File: src/rtl/mc_bus_master.sv
// Initiator for the MCU parallel memory-controller bus: turns one valid/ready
// request into a CE/OE/WE cycle with programmable setup, strobe and hold phases.
module mc_bus_master #(
  parameter int MC_DATA_WIDTH = 16,
  parameter int MC_ADD_WIDTH  = 6,
  parameter int SETUP_CYCLES  = 2,
  parameter int STROBE_CYCLES = 4,
  parameter int HOLD_CYCLES   = 2
) (
  input  logic                     clock,
  input  logic                     reset,
  input  logic                     req_valid,
  output logic                     req_ready,
  input  logic                     req_write,
  input  logic [MC_ADD_WIDTH-1:0]  req_add,
  input  logic [MC_DATA_WIDTH-1:0] req_wdata,
  output logic                     rsp_valid,
  output logic [MC_DATA_WIDTH-1:0] rsp_rdata,
  output logic                     busy,
  output logic                     mc_ce,
  output logic                     mc_oe,
  output logic                     mc_we,
  output logic [MC_ADD_WIDTH-1:0]  mc_add,
  output logic [MC_DATA_WIDTH-1:0] mc_data_out,
  output logic                     mc_data_oe,
  input  logic [MC_DATA_WIDTH-1:0] mc_data_in
);

  localparam int MAXC = (SETUP_CYCLES > STROBE_CYCLES) ?
                        ((SETUP_CYCLES > HOLD_CYCLES) ? SETUP_CYCLES : HOLD_CYCLES) :
                        ((STROBE_CYCLES > HOLD_CYCLES) ? STROBE_CYCLES : HOLD_CYCLES);
  localparam int CW = $clog2(MAXC) + 1;

  localparam logic [CW-1:0] SETUP_LD  = CW'(SETUP_CYCLES - 1);
  localparam logic [CW-1:0] STROBE_LD = CW'(STROBE_CYCLES - 1);
  localparam logic [CW-1:0] HOLD_LD   = CW'(HOLD_CYCLES - 1);

  typedef enum logic [1:0] {IDLE, SETUP, STROBE, HOLD} state_t;

  state_t        state, state_n;
  logic [CW-1:0] cnt, cnt_n;
  logic          wr_q, wr_n, accept, last_strobe;

  assign req_ready   = (state == IDLE);
  assign busy        = !req_ready;
  assign accept      = req_valid && req_ready;
  assign wr_n        = accept ? req_write : wr_q;
  assign last_strobe = (state == STROBE) && (cnt == '0);

  always_ff @(posedge clock) begin
    if (reset) begin
      state <= IDLE;
      cnt   <= '0;
    end else begin
      state <= state_n;
      cnt   <= cnt_n;
    end
  end

  // One down-counter times every phase; it is reloaded on each state entry.
  always_comb begin
    state_n = state;
    cnt_n   = cnt;
    case (state)
      IDLE: if (accept) begin
        state_n = SETUP;
        cnt_n   = SETUP_LD;
      end
      SETUP: if (cnt == '0) begin
        state_n = STROBE;
        cnt_n   = STROBE_LD;
      end else cnt_n = cnt - CW'(1);
      STROBE: if (cnt == '0) begin
        state_n = HOLD;
        cnt_n   = HOLD_LD;
      end else cnt_n = cnt - CW'(1);
      HOLD: if (cnt == '0) begin
        state_n = IDLE;
        cnt_n   = '0;
      end else cnt_n = cnt - CW'(1);
      default: begin
        state_n = IDLE;
        cnt_n   = '0;
      end
    endcase
  end

  // Bus outputs are registered from the next state, so every pin is a flop and
  // the pad timing lines up exactly with the phase boundaries.
  always_ff @(posedge clock) begin
    if (reset) begin
      wr_q        <= 1'b0;
      mc_ce       <= 1'b1;
      mc_oe       <= 1'b1;
      mc_we       <= 1'b1;
      mc_data_oe  <= 1'b0;
      mc_add      <= '0;
      mc_data_out <= '0;
      rsp_valid   <= 1'b0;
      rsp_rdata   <= '0;
    end else begin
      if (accept) begin
        wr_q   <= req_write;
        mc_add <= req_add;
        if (req_write) mc_data_out <= req_wdata;
      end
      mc_ce      <= (state_n == IDLE);
      mc_we      <= !((state_n == STROBE) && wr_n);
      mc_oe      <= !((state_n == STROBE) && !wr_n);
      mc_data_oe <= (state_n != IDLE) && wr_n;
      rsp_valid  <= last_strobe && !wr_q;
      if (last_strobe && !wr_q) rsp_rdata <= mc_data_in;
    end
  end

endmodule

File: config.mk
export PLATFORM = ihp-sg13g2
export DESIGN_NAME = mc_bus_master
export DESIGN_NICKNAME = d
export VERILOG_FILES = /design/src/rtl/mc_bus_master.sv
export SDC_FILE = /design/constraint.sdc
export NUM_CORES = 1
export LEC_CHECK = 0
export BUFFER_PORTS_ARGS = -buffer_cell sg13g2_buf_2
export CAP_MARGIN = 10
export CORE_MARGIN = 18
export CORE_UTILIZATION = 40
export CTS_BUF_LIST = sg13g2_buf_4 sg13g2_buf_8
export DETAILED_ROUTE_END_ITERATION = 12
export GPL_ROUTABILITY_DRIVEN = 0
export GPL_TIMING_DRIVEN = 0
export PLACE_DENSITY_LB_ADDON = 0.08
export SLEW_MARGIN = 20
export SYNTH_ARGS = -nofsm -noshare
export SYNTH_HDL_FRONTEND = slang
export SYNTH_SLANG_ARGS = --single-unit
File: constraint.sdc
create_clock -name clock -period 2.2 [get_ports clock]
set_clock_uncertainty 0.2 [all_clocks]
set_input_delay 0.44 -clock clock [delete_from_list [all_inputs] [get_ports clock]]
set_output_delay 0.44 -clock clock [all_outputs]
set_load 0.005 [all_outputs]
==> results of run 1 <==
-- worst max-delay path: stages, from the launching register on --
cell	delay, ps
dfrbpq_1	170
buf_2	70
buf_1	140
nor2_2	90
buf_1	190
buf_1	150
buf_1	190
buf_2	130
-- cell usage after synthesis, drive strengths merged --
| cell | count | area [sq um] |
|---|---|---|
| mux2 | 17 | 321 |
| or3 | 3 | 38.1 |
| a22oi | 1 | 10.8 |
| nand3b | 1 | 12.7 |
| nor2b | 35 | 318 |
| dfrbpq | 49 | 2400 |
| buf | 18 | 152 |
| and3 | 1 | 12.7 |
| nand3 | 23 | 209 |
| a21oi | 24 | 218 |
| nand2 | 4 | 29.0 |
| nor2 | 3 | 25.4 |
| nor4 | 3 | 43.5 |
| a21o | 2 | 25.4 |
| and2 | 3 | 27.2 |
| a221oi | 3 | 43.5 |
| o21ai | 24 | 218 |
| tiehi | 1 | 7.26 |
| nor3 | 3 | 27.2 |
| inv | 4 | 21.8 |
-- registers in the layout (all words and copies together) (netlist names) --
signal / flops
wr_q: 1
state: 2
mc_data_out: 16
rsp_valid: 1
rsp_rdata: 16
cnt: 3
mc_oe: 1
mc_ce: 1
mc_we: 1
mc_add: 6
mc_data_oe: 1
-- where the power goes --
group	switching, mW	internal, mW
Clock	0.198	0.160
Sequential	0.0239	1.28
Combinational	0.166	0.141
-- logic make-up after synthesis --
family	Yosys count	share of synthesized area, %
buffers and inverters	22	4.19
AOI/OAI and AO/OA	54	12.4
DFF	49	57.7
muxes	17	7.72
and+or+nand+nor	79	17.8
other	1	0.174
-- per-stage QoR --
step / cell area (sq um) / std cells
global placement: 5280 / 355
floorplan: 4510 / 270
detailed placement: 5420 / 374
CTS: 5590 / 390
global route: 5590 / 390
finish: 5590 / 390
-- metal layers --
metal | track usage [%] | wire, microns | vias to the layer above
Metal5 | 0 | 0 | -
Metal2 | 17.3 | 5050 | 869
Metal1 | - | - | 1092
Metal3 | 10.2 | 4040 | 20
Metal4 | 0 | 129 | 0
-- how the worst max path moves through the flow --
| stage | startpoint | to | slack (ps) | cells after the start |
|---|---|---|---|---|
| after global routing | state[0]$_SDFF_PP0_ | req_ready | 80 | 7 |
| after detailed placement | state[0]$_SDFF_PP0_ | rsp_rdata[14]$_SDFFE_PP0P_ | 350 | 6 |
| after global placement | reset | state[1]$_SDFF_PP0_ | 630 | 4 |
| final | state[0]$_SDFF_PP0_ | req_ready | 200 | 7 |
| after floorplan | cnt[1]$_SDFFE_PP0P_ | rsp_rdata[6]$_SDFFE_PP0P_ | 850 | 4 |
| after CTS | state[0]$_SDFF_PP0_ | req_ready | 190 | 7 |
-- layout make-up --
type                    instances  area (sq um)
clock inverters                 7          38.1
inverters                       4          21.8
clock buffers                   9           131
plain buffers                  18           152
tie cells                      49           356
repair buffers                104           909
multi-input cells             150          1580
flip-flops and latches         49          2400
fillers                       568          4370
==> run_results.csv, run 1 <==
group,metric,value,unit
clock_network,worstSkewPairLatency,230,ps
worst_setup_path,r2r-start,"state[0]$_SDFF_PP0_",
clock_network,ctsRootBufferMaster,"buf_4",
clock_network,cts_resized,0,
worst_setup_path,r2r_slack,360,ps
placed_design,place_hpwl,7410,microns
sta,fin_ws,202,ps
synthesis,yosys_warnings,1,
synthesis,syn_inst,222,
die,start_util,41.8,%
die,die_height,138,microns
sta,slew_viol_final,0,
global_route,grt_pass1_wl,14100,microns
die,taps,0,
clock_network,clock-sinks,49,
power,irDropWorstVdd,0.00350,V
clock_network,cts_hold_buf,0,
power,pwr_density_cell,352,nW/um^2
global_route,grt_antenna_before_repair,0,
worst_setup_path,r2r-end,"mc_data_out[11]$_SDFFE_PP0P_",
sta,worst_pin_slew,535,ps
flow_run,max_cap_violations,0,
synthesis,ys_ff_latch,49,
global_route,grtUsageTotal,6.66,%
die,fp.coreArea,9950,sq um
cells_and_area,final_common_cell,"buf_2",
global_route,grt_pass1_vias,2129,
route,drt-wirelength-per-cell,23.6,microns
sta,setup-tns-final,0,ps
route,drt_pass1_iterations,4,
die,die_area,19000,sq um
placed_design,dp_slack,348,ps
route,drcViolationCount,0,
min_path,hold_depth,2,
min_path,hold_class,"reg2reg",
worst_setup_path,worst-setup-path-type,"reg2out",
placed_design,port_buffers,85,
global_route,grt_max_degree,9,
worst_setup_path,cp.required,1560,ps
clock_network,cts_tree,"built",
outcome,status,"complete, no violations",
sta,fin_crit,2000,ps
worst_setup_path,crit_arrival,1360,ps
worst_setup_path,r2r_cells,11,
min_path,worstHoldEndpoint,"mc_add[0]$_SDFFE_PP0P_",
global_route,overflow,0,
synthesis,synthesis.area,4160,sq um
min_path,holdCritStartpoint,"mc_add[0]$_SDFFE_PP0P_",
sta,finalSetupViolCount,0,
sta,final-hold-violation-count,0,
sta,slew_headroom,78.7,%
cells_and_area,area_growth,34.3,%
cells_and_area,fin_util,56.1,%
cells_and_area,fin_nets,427,
cells_and_area,insertedDiodeCount,0,
sta,clock.fmax,0.501,GHz
synthesis,avgSynthCellArea,18.7,sq um
synthesis,yosysUniqueCellTypes,25,
clock_network,h-tree-depth,3,
clock_network,numCtsBuffers,9,
worst_setup_path,endpoint_kind,"output port",
synthesis,yosysSeqAreaShare,57.7,%
die,chipWidth,138,microns
cells_and_area,drive_gt1_share,27.4,%
route,drtIter0Drc,87,
power,p_total,1.97,mW
sta,rsz0062_at_grt,"no",
power,p_leak,297,nW
clock_network,postCtsSetupRepairBufs,0,
route,vias,1981,
route,routed_wl,9220,microns
clock_network,clk_path_buf_depth,2,
cells_and_area,final_cell_mix,"buf_2 (88), dfrbpq_1 (49), tiehi (49), nor2b_1 (35), buf_1 (33)",
clock_network,cts.reportedPaths.clkPinSlew,50,ps
sta,fin_crit_sh,90.8,%
worst_setup_path,crit_path_start_kind,"register",
worst_setup_path,crit_fanout,8,
sta,hold-worst-slack,109,ps
route,postRouteAntennaNets,0,
route,viasPerCell,5.08,
die,rows,26,
sta,drv_fanout,0,
die,ios,87,
Note: power is estimated with default switching activity, not from simulation.
==> inputs of run 2 (changes only) <==
--- a/config.mk
+++ b/config.mk
@@ -7,7 +7,6 @@
 export LEC_CHECK = 0
 export BUFFER_PORTS_ARGS = -buffer_cell sg13g2_buf_2
 export CAP_MARGIN = 10
-export CORE_MARGIN = 18
 export CORE_UTILIZATION = 40
 export CTS_BUF_LIST = sg13g2_buf_4 sg13g2_buf_8
 export DETAILED_ROUTE_END_ITERATION = 12
==> constraint.sdc (replaced) <==
create_clock -name clock -period 2.2 [get_ports clock]
set_clock_uncertainty 0.2 [all_clocks]
set_input_delay 0.44 -clock clock [delete_from_list [all_inputs] [get_ports clock]]
set_output_delay 0.44 -clock clock [all_outputs]
set_load 0.01 [all_outputs]
==> run_results.csv, run 2 (same netlist as run 1, synthesis figures left out) <==
group,metric,value,unit
min_path,hold_class,"reg2reg",
clock_network,numCtsBuffers,9,
placed_design,place_area,5420,sq um
worst_setup_path,critPathBufInv,6,
cells_and_area,drive_gt1_share,27.4,%
clock_network,clock-sinks,49,
die,taps,0,
sta,clock.fmax,0.506,GHz
route,drcViolationCount,0,
route,drt-wirelength-per-cell,22.7,microns
worst_setup_path,crit_arrival,1340,ps
sta,drv_fanout,0,
worst_setup_path,crit_path_max_incr_delay,190,ps
worst_setup_path,slowest_stage,"buf_1",
placed_design,place_hpwl,7170,microns
die,die_area,18800,sq um
route,drt_pass1_iterations,4,
sta,slew_viol_final,0,
route,viasPerCell,5.05,
worst_setup_path,r2r-start,"state[0]$_SDFF_PP0_",
sta,final-hold-violation-count,0,
power,pwr_density_cell,353,nW/um^2
global_route,overflow,0,
worst_setup_path,worst-setup-path-type,"reg2out",
cells_and_area,top_regs,"mc_data_out (16), rsp_rdata (16), mc_add (6)",
cells_and_area,area_growth,34.3,%
worst_setup_path,r2r-end,"rsp_rdata[12]$_SDFFE_PP0P_",
global_route,grtUsageTotal,6.63,%
cells_and_area,final_common_cell,"buf_2",
cells_and_area,multi_input_area,1580,sq um
min_path,hold_depth,2,
die,rows,26,
route,vias,1968,
outcome,status,"complete, no violations",
flow_run,max_cap_violations,0,
placed_design,port_buffers,85,
worst_setup_path,r2r_slack,380,ps
cells_and_area,fin_nets,427,
route,wl_metal3,4030,microns
global_route,grt_pass1_vias,2171,
route,dr_wl_metal4,52,microns
clock_network,cts_tree,"built",
clock_network,worstSkewPairLatency,230,ps
worst_setup_path,cp.required,1560,ps
die,start_util,41.8,%
worst_setup_path,cp_common_cell,"buf_1",
sta,fin_crit,1980,ps
worst_setup_path,endpoint,"req_ready",
route,top_layer,"Metal4",
worst_setup_path,cp_cell_sequence,"buf_2 -> buf_1 -> nor2_2 -> buf_1 -> buf_1 -> buf_1 -> buf_2",
clock_network,cts_resized,0,
route,postRouteAntennaNets,0,
route,routed_wl,8860,microns
die,chipWidth,137,microns
clock_network,postCtsSetupRepairBufs,0,
power,irDropWorstVdd,0.00329,V
cells_and_area,ff_latch_area,2400,sq um
global_route,grt_antenna_before_repair,0,
clock_network,cts.reportedPaths.clkPinSlew,50,ps
sta,rsz0062_at_grt,"no",
route,wl_metal2,4770,microns
worst_setup_path,critical_path.top_delay_family,"buffers and inverters",
sta,slew_headroom,77.7,%
sta,fin_crit_sh,89.9,%
die,ios,87,
global_route,grt_max_degree,9,
worst_setup_path,crit_cells,7,
worst_setup_path,endpoint_kind,"output port",
clock_network,clk_path_buf_depth,2,
power,p_leak,294,nW
die,fp.coreArea,9950,sq um
worst_setup_path,crit_fanout,8,
worst_setup_path,r2r_cells,6,
sta,worst_pin_slew,559,ps
clock_network,h-tree-depth,3,
clock_network,cts_hold_buf,0,
global_route,grt_pass1_wl,13900,microns
die,die_height,137,microns
cells_and_area,fin_area,5590,sq um
cells_and_area,n_fill_cell,581,
clock_network,ctsRootBufferMaster,"buf_4",
cells_and_area,final_cell_mix,"buf_2 (88), dfrbpq_1 (49), tiehi (49), nor2b_1 (35), buf_1 (33)",
worst_setup_path,cp-startpoint,"state[0]$_SDFF_PP0_",
power,p_total,1.97,mW
sta,setup-tns-final,0,ps
cells_and_area,insertedDiodeCount,0,
sta,finalSetupViolCount,0,
route,drtIter0Drc,75,
worst_setup_path,crit_path_start_kind,"register",
run 2: cell counts in the layout (fill, tap and decap cells not counted):
No cell type changed its count.
run 2: cell type report:
cell class / count / area share, %
Multi-Input combinational cell: 150 / 28.3
Clock inverter: 7 / 0.682
Tie cell: 49 / 6.37
Inverter: 4 / 0.390
Timing Repair Buffer: 104 / 16.3
Clock buffer: 9 / 2.34
Buffer: 18 / 2.73
Sequential cell: 49 / 43.0
run 2: report_power, final:
part           internal (mW)  switching, mW  total [mW]
combinational          0.141          0.174       0.316
clock                  0.160          0.193       0.353
sequential              1.28         0.0231        1.30
total                   1.58          0.390        1.97
run 2: worst reg2reg max path, delay by kind of cell, from the launching register on:
kind                   cells  stage delay [ps]
buffers and inverters      4              630
and+or+nand+nor            1              510
muxes                      1              210
DFF                        1              170
run 2: through the flow:
stage / hold slack (ps) / std cells / utilization [%] / setup WS [ps]
floorplan: 73.3 / 270 / - / 846
global placement: 93.0 / 355 / 53.0 / 637
detailed placement: 96.5 / 374 / 54.4 / 354
CTS: 111 / 390 / 56.1 / 198
global route: 128 / 390 / 56.1 / 70.4
finish: 106 / 390 / 56.1 / 222
run 2: how the worst min path moves through the flow:
stage	start	slack, ps	to
after floorplan	cnt[2]$_SDFFE_PP0P_	70	cnt[2]$_SDFFE_PP0P_
after global placement	cnt[2]$_SDFFE_PP0P_	90	cnt[2]$_SDFFE_PP0P_
after detailed placement	mc_data_out[4]$_SDFFE_PP0P_	100	mc_data_out[4]$_SDFFE_PP0P_
after CTS	mc_data_out[4]$_SDFFE_PP0P_	110	mc_data_out[4]$_SDFFE_PP0P_
after global routing	mc_data_out[11]$_SDFFE_PP0P_	130	mc_data_out[11]$_SDFFE_PP0P_
final	mc_data_out[4]$_SDFFE_PP0P_	110	mc_data_out[4]$_SDFFE_PP0P_
run 2: metal layers:
| layer | vias to the layer above | track usage [%] |
|---|---|---|
| Metal5 | - | 0 |
| Metal4 | 0 | 0 |
| Metal3 | 14 | 10.5 |
| Metal2 | 859 | 16.7 |
| Metal1 | 1095 | - |
==> inputs of run 3 (changes only) <==
--- a/config.mk
+++ b/config.mk
@@ -12,7 +12,7 @@
 export DETAILED_ROUTE_END_ITERATION = 12
 export GPL_ROUTABILITY_DRIVEN = 0
 export GPL_TIMING_DRIVEN = 0
-export PLACE_DENSITY_LB_ADDON = 0.08
+export PLACE_DENSITY = 0.73
 export SLEW_MARGIN = 20
 export SYNTH_ARGS = -nofsm -noshare
 export SYNTH_HDL_FRONTEND = slang
==> constraint.sdc (replaced) <==
create_clock -name clock -period 2.1 [get_ports clock]
set_clock_uncertainty 0.2 [all_clocks]
set_input_delay 0.42 -clock clock [delete_from_list [all_inputs] [get_ports clock]]
set_output_delay 0.42 -clock clock [all_outputs]
set_load 0.01 [all_outputs]
==> run_results.csv, run 3 (same netlist as run 1, synthesis figures left out) <==
group,metric,value,unit
outcome,status,"complete, no violations",
cells_and_area,fin_nets,427,
sta,fin_crit,1990,ps
clock_network,h-tree-depth,3,
power,p_int,1.66,mW
sta,worst_pin_slew,562,ps
route,wl_metal3,3970,microns
cells_and_area,final_common_cell,"buf_2",
route,drcViolationCount,0,
clock_network,cts_tree,"built",
clock_network,clock-sinks,49,
worst_setup_path,endpoint_kind,"output port",
sta,finalSetupViolCount,0,
sta,slew_viol_final,0,
worst_setup_path,slowest_stage,"buf_1",
route,drtIter0Drc,63,
route,dr_wl_metal4,222,microns
min_path,hold_class,"reg2reg",
power,p_switching,417,uW
power,pwr_density_cell,371,nW/um^2
worst_setup_path,cp_common_cell,"buf_1",
route,routed_wl,9140,microns
route,postRouteAntennaNets,0,
die,taps,0,
sta,drv_fanout,0,
global_route,grtUsageTotal,6.76,%
route,vias,2051,
global_route,grt_pass1_vias,2104,
worst_setup_path,crit_arrival,1370,ps
clock_network,clk_path_buf_depth,2,
sta,clock.fmax,0.503,GHz
worst_setup_path,cp_cell_sequence,"buf_2 -> buf_1 -> nor2_2 -> buf_1 -> buf_1 -> buf_1 -> buf_2",
power,clkPwrFrac,18.1,%
flow_run,max_cap_violations,0,
global_route,grt_antenna_before_repair,0,
sta,slew_headroom,77.6,%
placed_design,port_buffers,85,
cells_and_area,drive_gt1_share,27.7,%
sta,rsz0062_at_grt,"no",
clock_network,cts.reportedPaths.clkPinSlew,50,ps
die,chipWidth,137,microns
worst_setup_path,critical_path.top_delay_family,"buffers and inverters",
cells_and_area,top_regs,"mc_data_out (16), rsp_rdata (16), mc_add (6)",
route,top_layer,"Metal5",
cells_and_area,n_fill_cell,564,
clock_network,numCtsBuffers,9,
die,rows,26,
worst_setup_path,crit_fanout,8,
cells_and_area,area_growth,34.3,%
route,wl_metal2,4940,microns
route,viasPerCell,5.26,
route,drt_pass1_iterations,4,
worst_setup_path,critPathBufInv,6,
clock_network,worstSkewPairLatency,230,ps
die,ios,87,
worst_setup_path,crit_path_start_kind,"register",
worst_setup_path,cp.required,1480,ps
cells_and_area,final_cell_mix,"buf_2 (89), dfrbpq_1 (49), tiehi (49), nor2b_1 (35), buf_1 (32)",
global_route,overflow,0,
clock_network,postCtsSetupRepairBufs,0,
power,swShare,20.1,%
power,p_leak,298,nW
placed_design,place_hpwl,7450,microns
cells_and_area,fin_util,56.1,%
worst_setup_path,worst-setup-path-type,"reg2out",
route,drt-wirelength-per-cell,23.4,microns
sta,fin_crit_sh,94.6,%
die,start_util,41.8,%
sta,setup-tns-final,0,ps
die,die_height,137,microns
power,p_seq_share,65.9,%
clock_network,ctsRootBufferMaster,"buf_4",
power,irDropWorstVdd,0.00362,V
die,fp.coreArea,9950,sq um
die,die_area,18800,sq um
global_route,grt_max_degree,9,
power,p_comb_share,16.0,%
worst_setup_path,crit_path_max_incr_delay,190,ps
sta,final-hold-violation-count,0,
cells_and_area,insertedDiodeCount,0,
global_route,grt_pass1_wl,14000,microns
==> run 3: cell count changes in the layout (fill, tap and decap cells not counted) <==
cell | before | now
buf_1 | 33 | 32
buf_2 | 88 | 89
==> run 3: stage by stage <==
stage                     total power [mW]  hold slack [ps]  setup WS, ps  cell area [sq um]  cells
after floorplan                       1.57             73.3           746               4510    270
after global placement                1.69             89.2           555               5280    355
after detailed placement              1.72             97.3           303               5420    374
after CTS                             2.09              112          59.5               5590    390
after global routing                  2.16              128          3.02               5590    390
final                                 2.07              112           114               5590    390
==> run 3: cell type report <==
class,instances,area (sq um),area share (%)
Clock buffer,9,131,2.34
Clock inverter,7,38.1,0.682
Sequential cell,49,2400,43.0
Timing Repair Buffer,104,911,16.3
Buffer,18,152,2.73
Tie cell,49,356,6.36
Multi-Input combinational cell,150,1580,28.2
Inverter,4,21.8,0.390
==> run 3: worst min-delay path, stage by stage (launching register included) <==
cell and delay [ps]:
dfrbpq_1 190, o21ai_1 40, a21oi_1 50
==> run 3: final timing paths <==
check | start | to | slack, ps | cells after the start
min | mc_data_out[5]$_SDFFE_PP0P_ | mc_data_out[5]$_SDFFE_PP0P_ | 110 | 2
min reg2reg | mc_data_out[5]$_SDFFE_PP0P_ | mc_data_out[5]$_SDFFE_PP0P_ | 110 | 2
max reg2reg | state[0]$_SDFF_PP0_ | mc_data_out[12]$_SDFFE_PP0P_ | 280 | 11
max | state[0]$_SDFF_PP0_ | req_ready | 110 | 7
==> run 3: what timing repair did <==
item	in CTS	in global routing
hold buffers	0	0
gates resized for setup	0	1
endpoints found under the setup margin	0	1
==> run 3: power groups by stage <==
stage	Sequential, mW	Clock (mW)	Combinational, mW
5_1_grt	1.37	0.425	0.367
2_1_floorplan	1.39	0	0.181
4_1_cts	1.37	0.387	0.334
6_report	1.37	0.376	0.333
3_5_place_dp	1.38	0	0.332
3_3_place_gp	1.38	0	0.305
==> run 3: per-layer routing <==
metal | up-vias | GRT usage (%)
Metal4 | 2 | 0
Metal5 | - | 0
Metal3 | 36 | 10.4
Metal2 | 913 | 17.5
Metal1 | 1100 | -
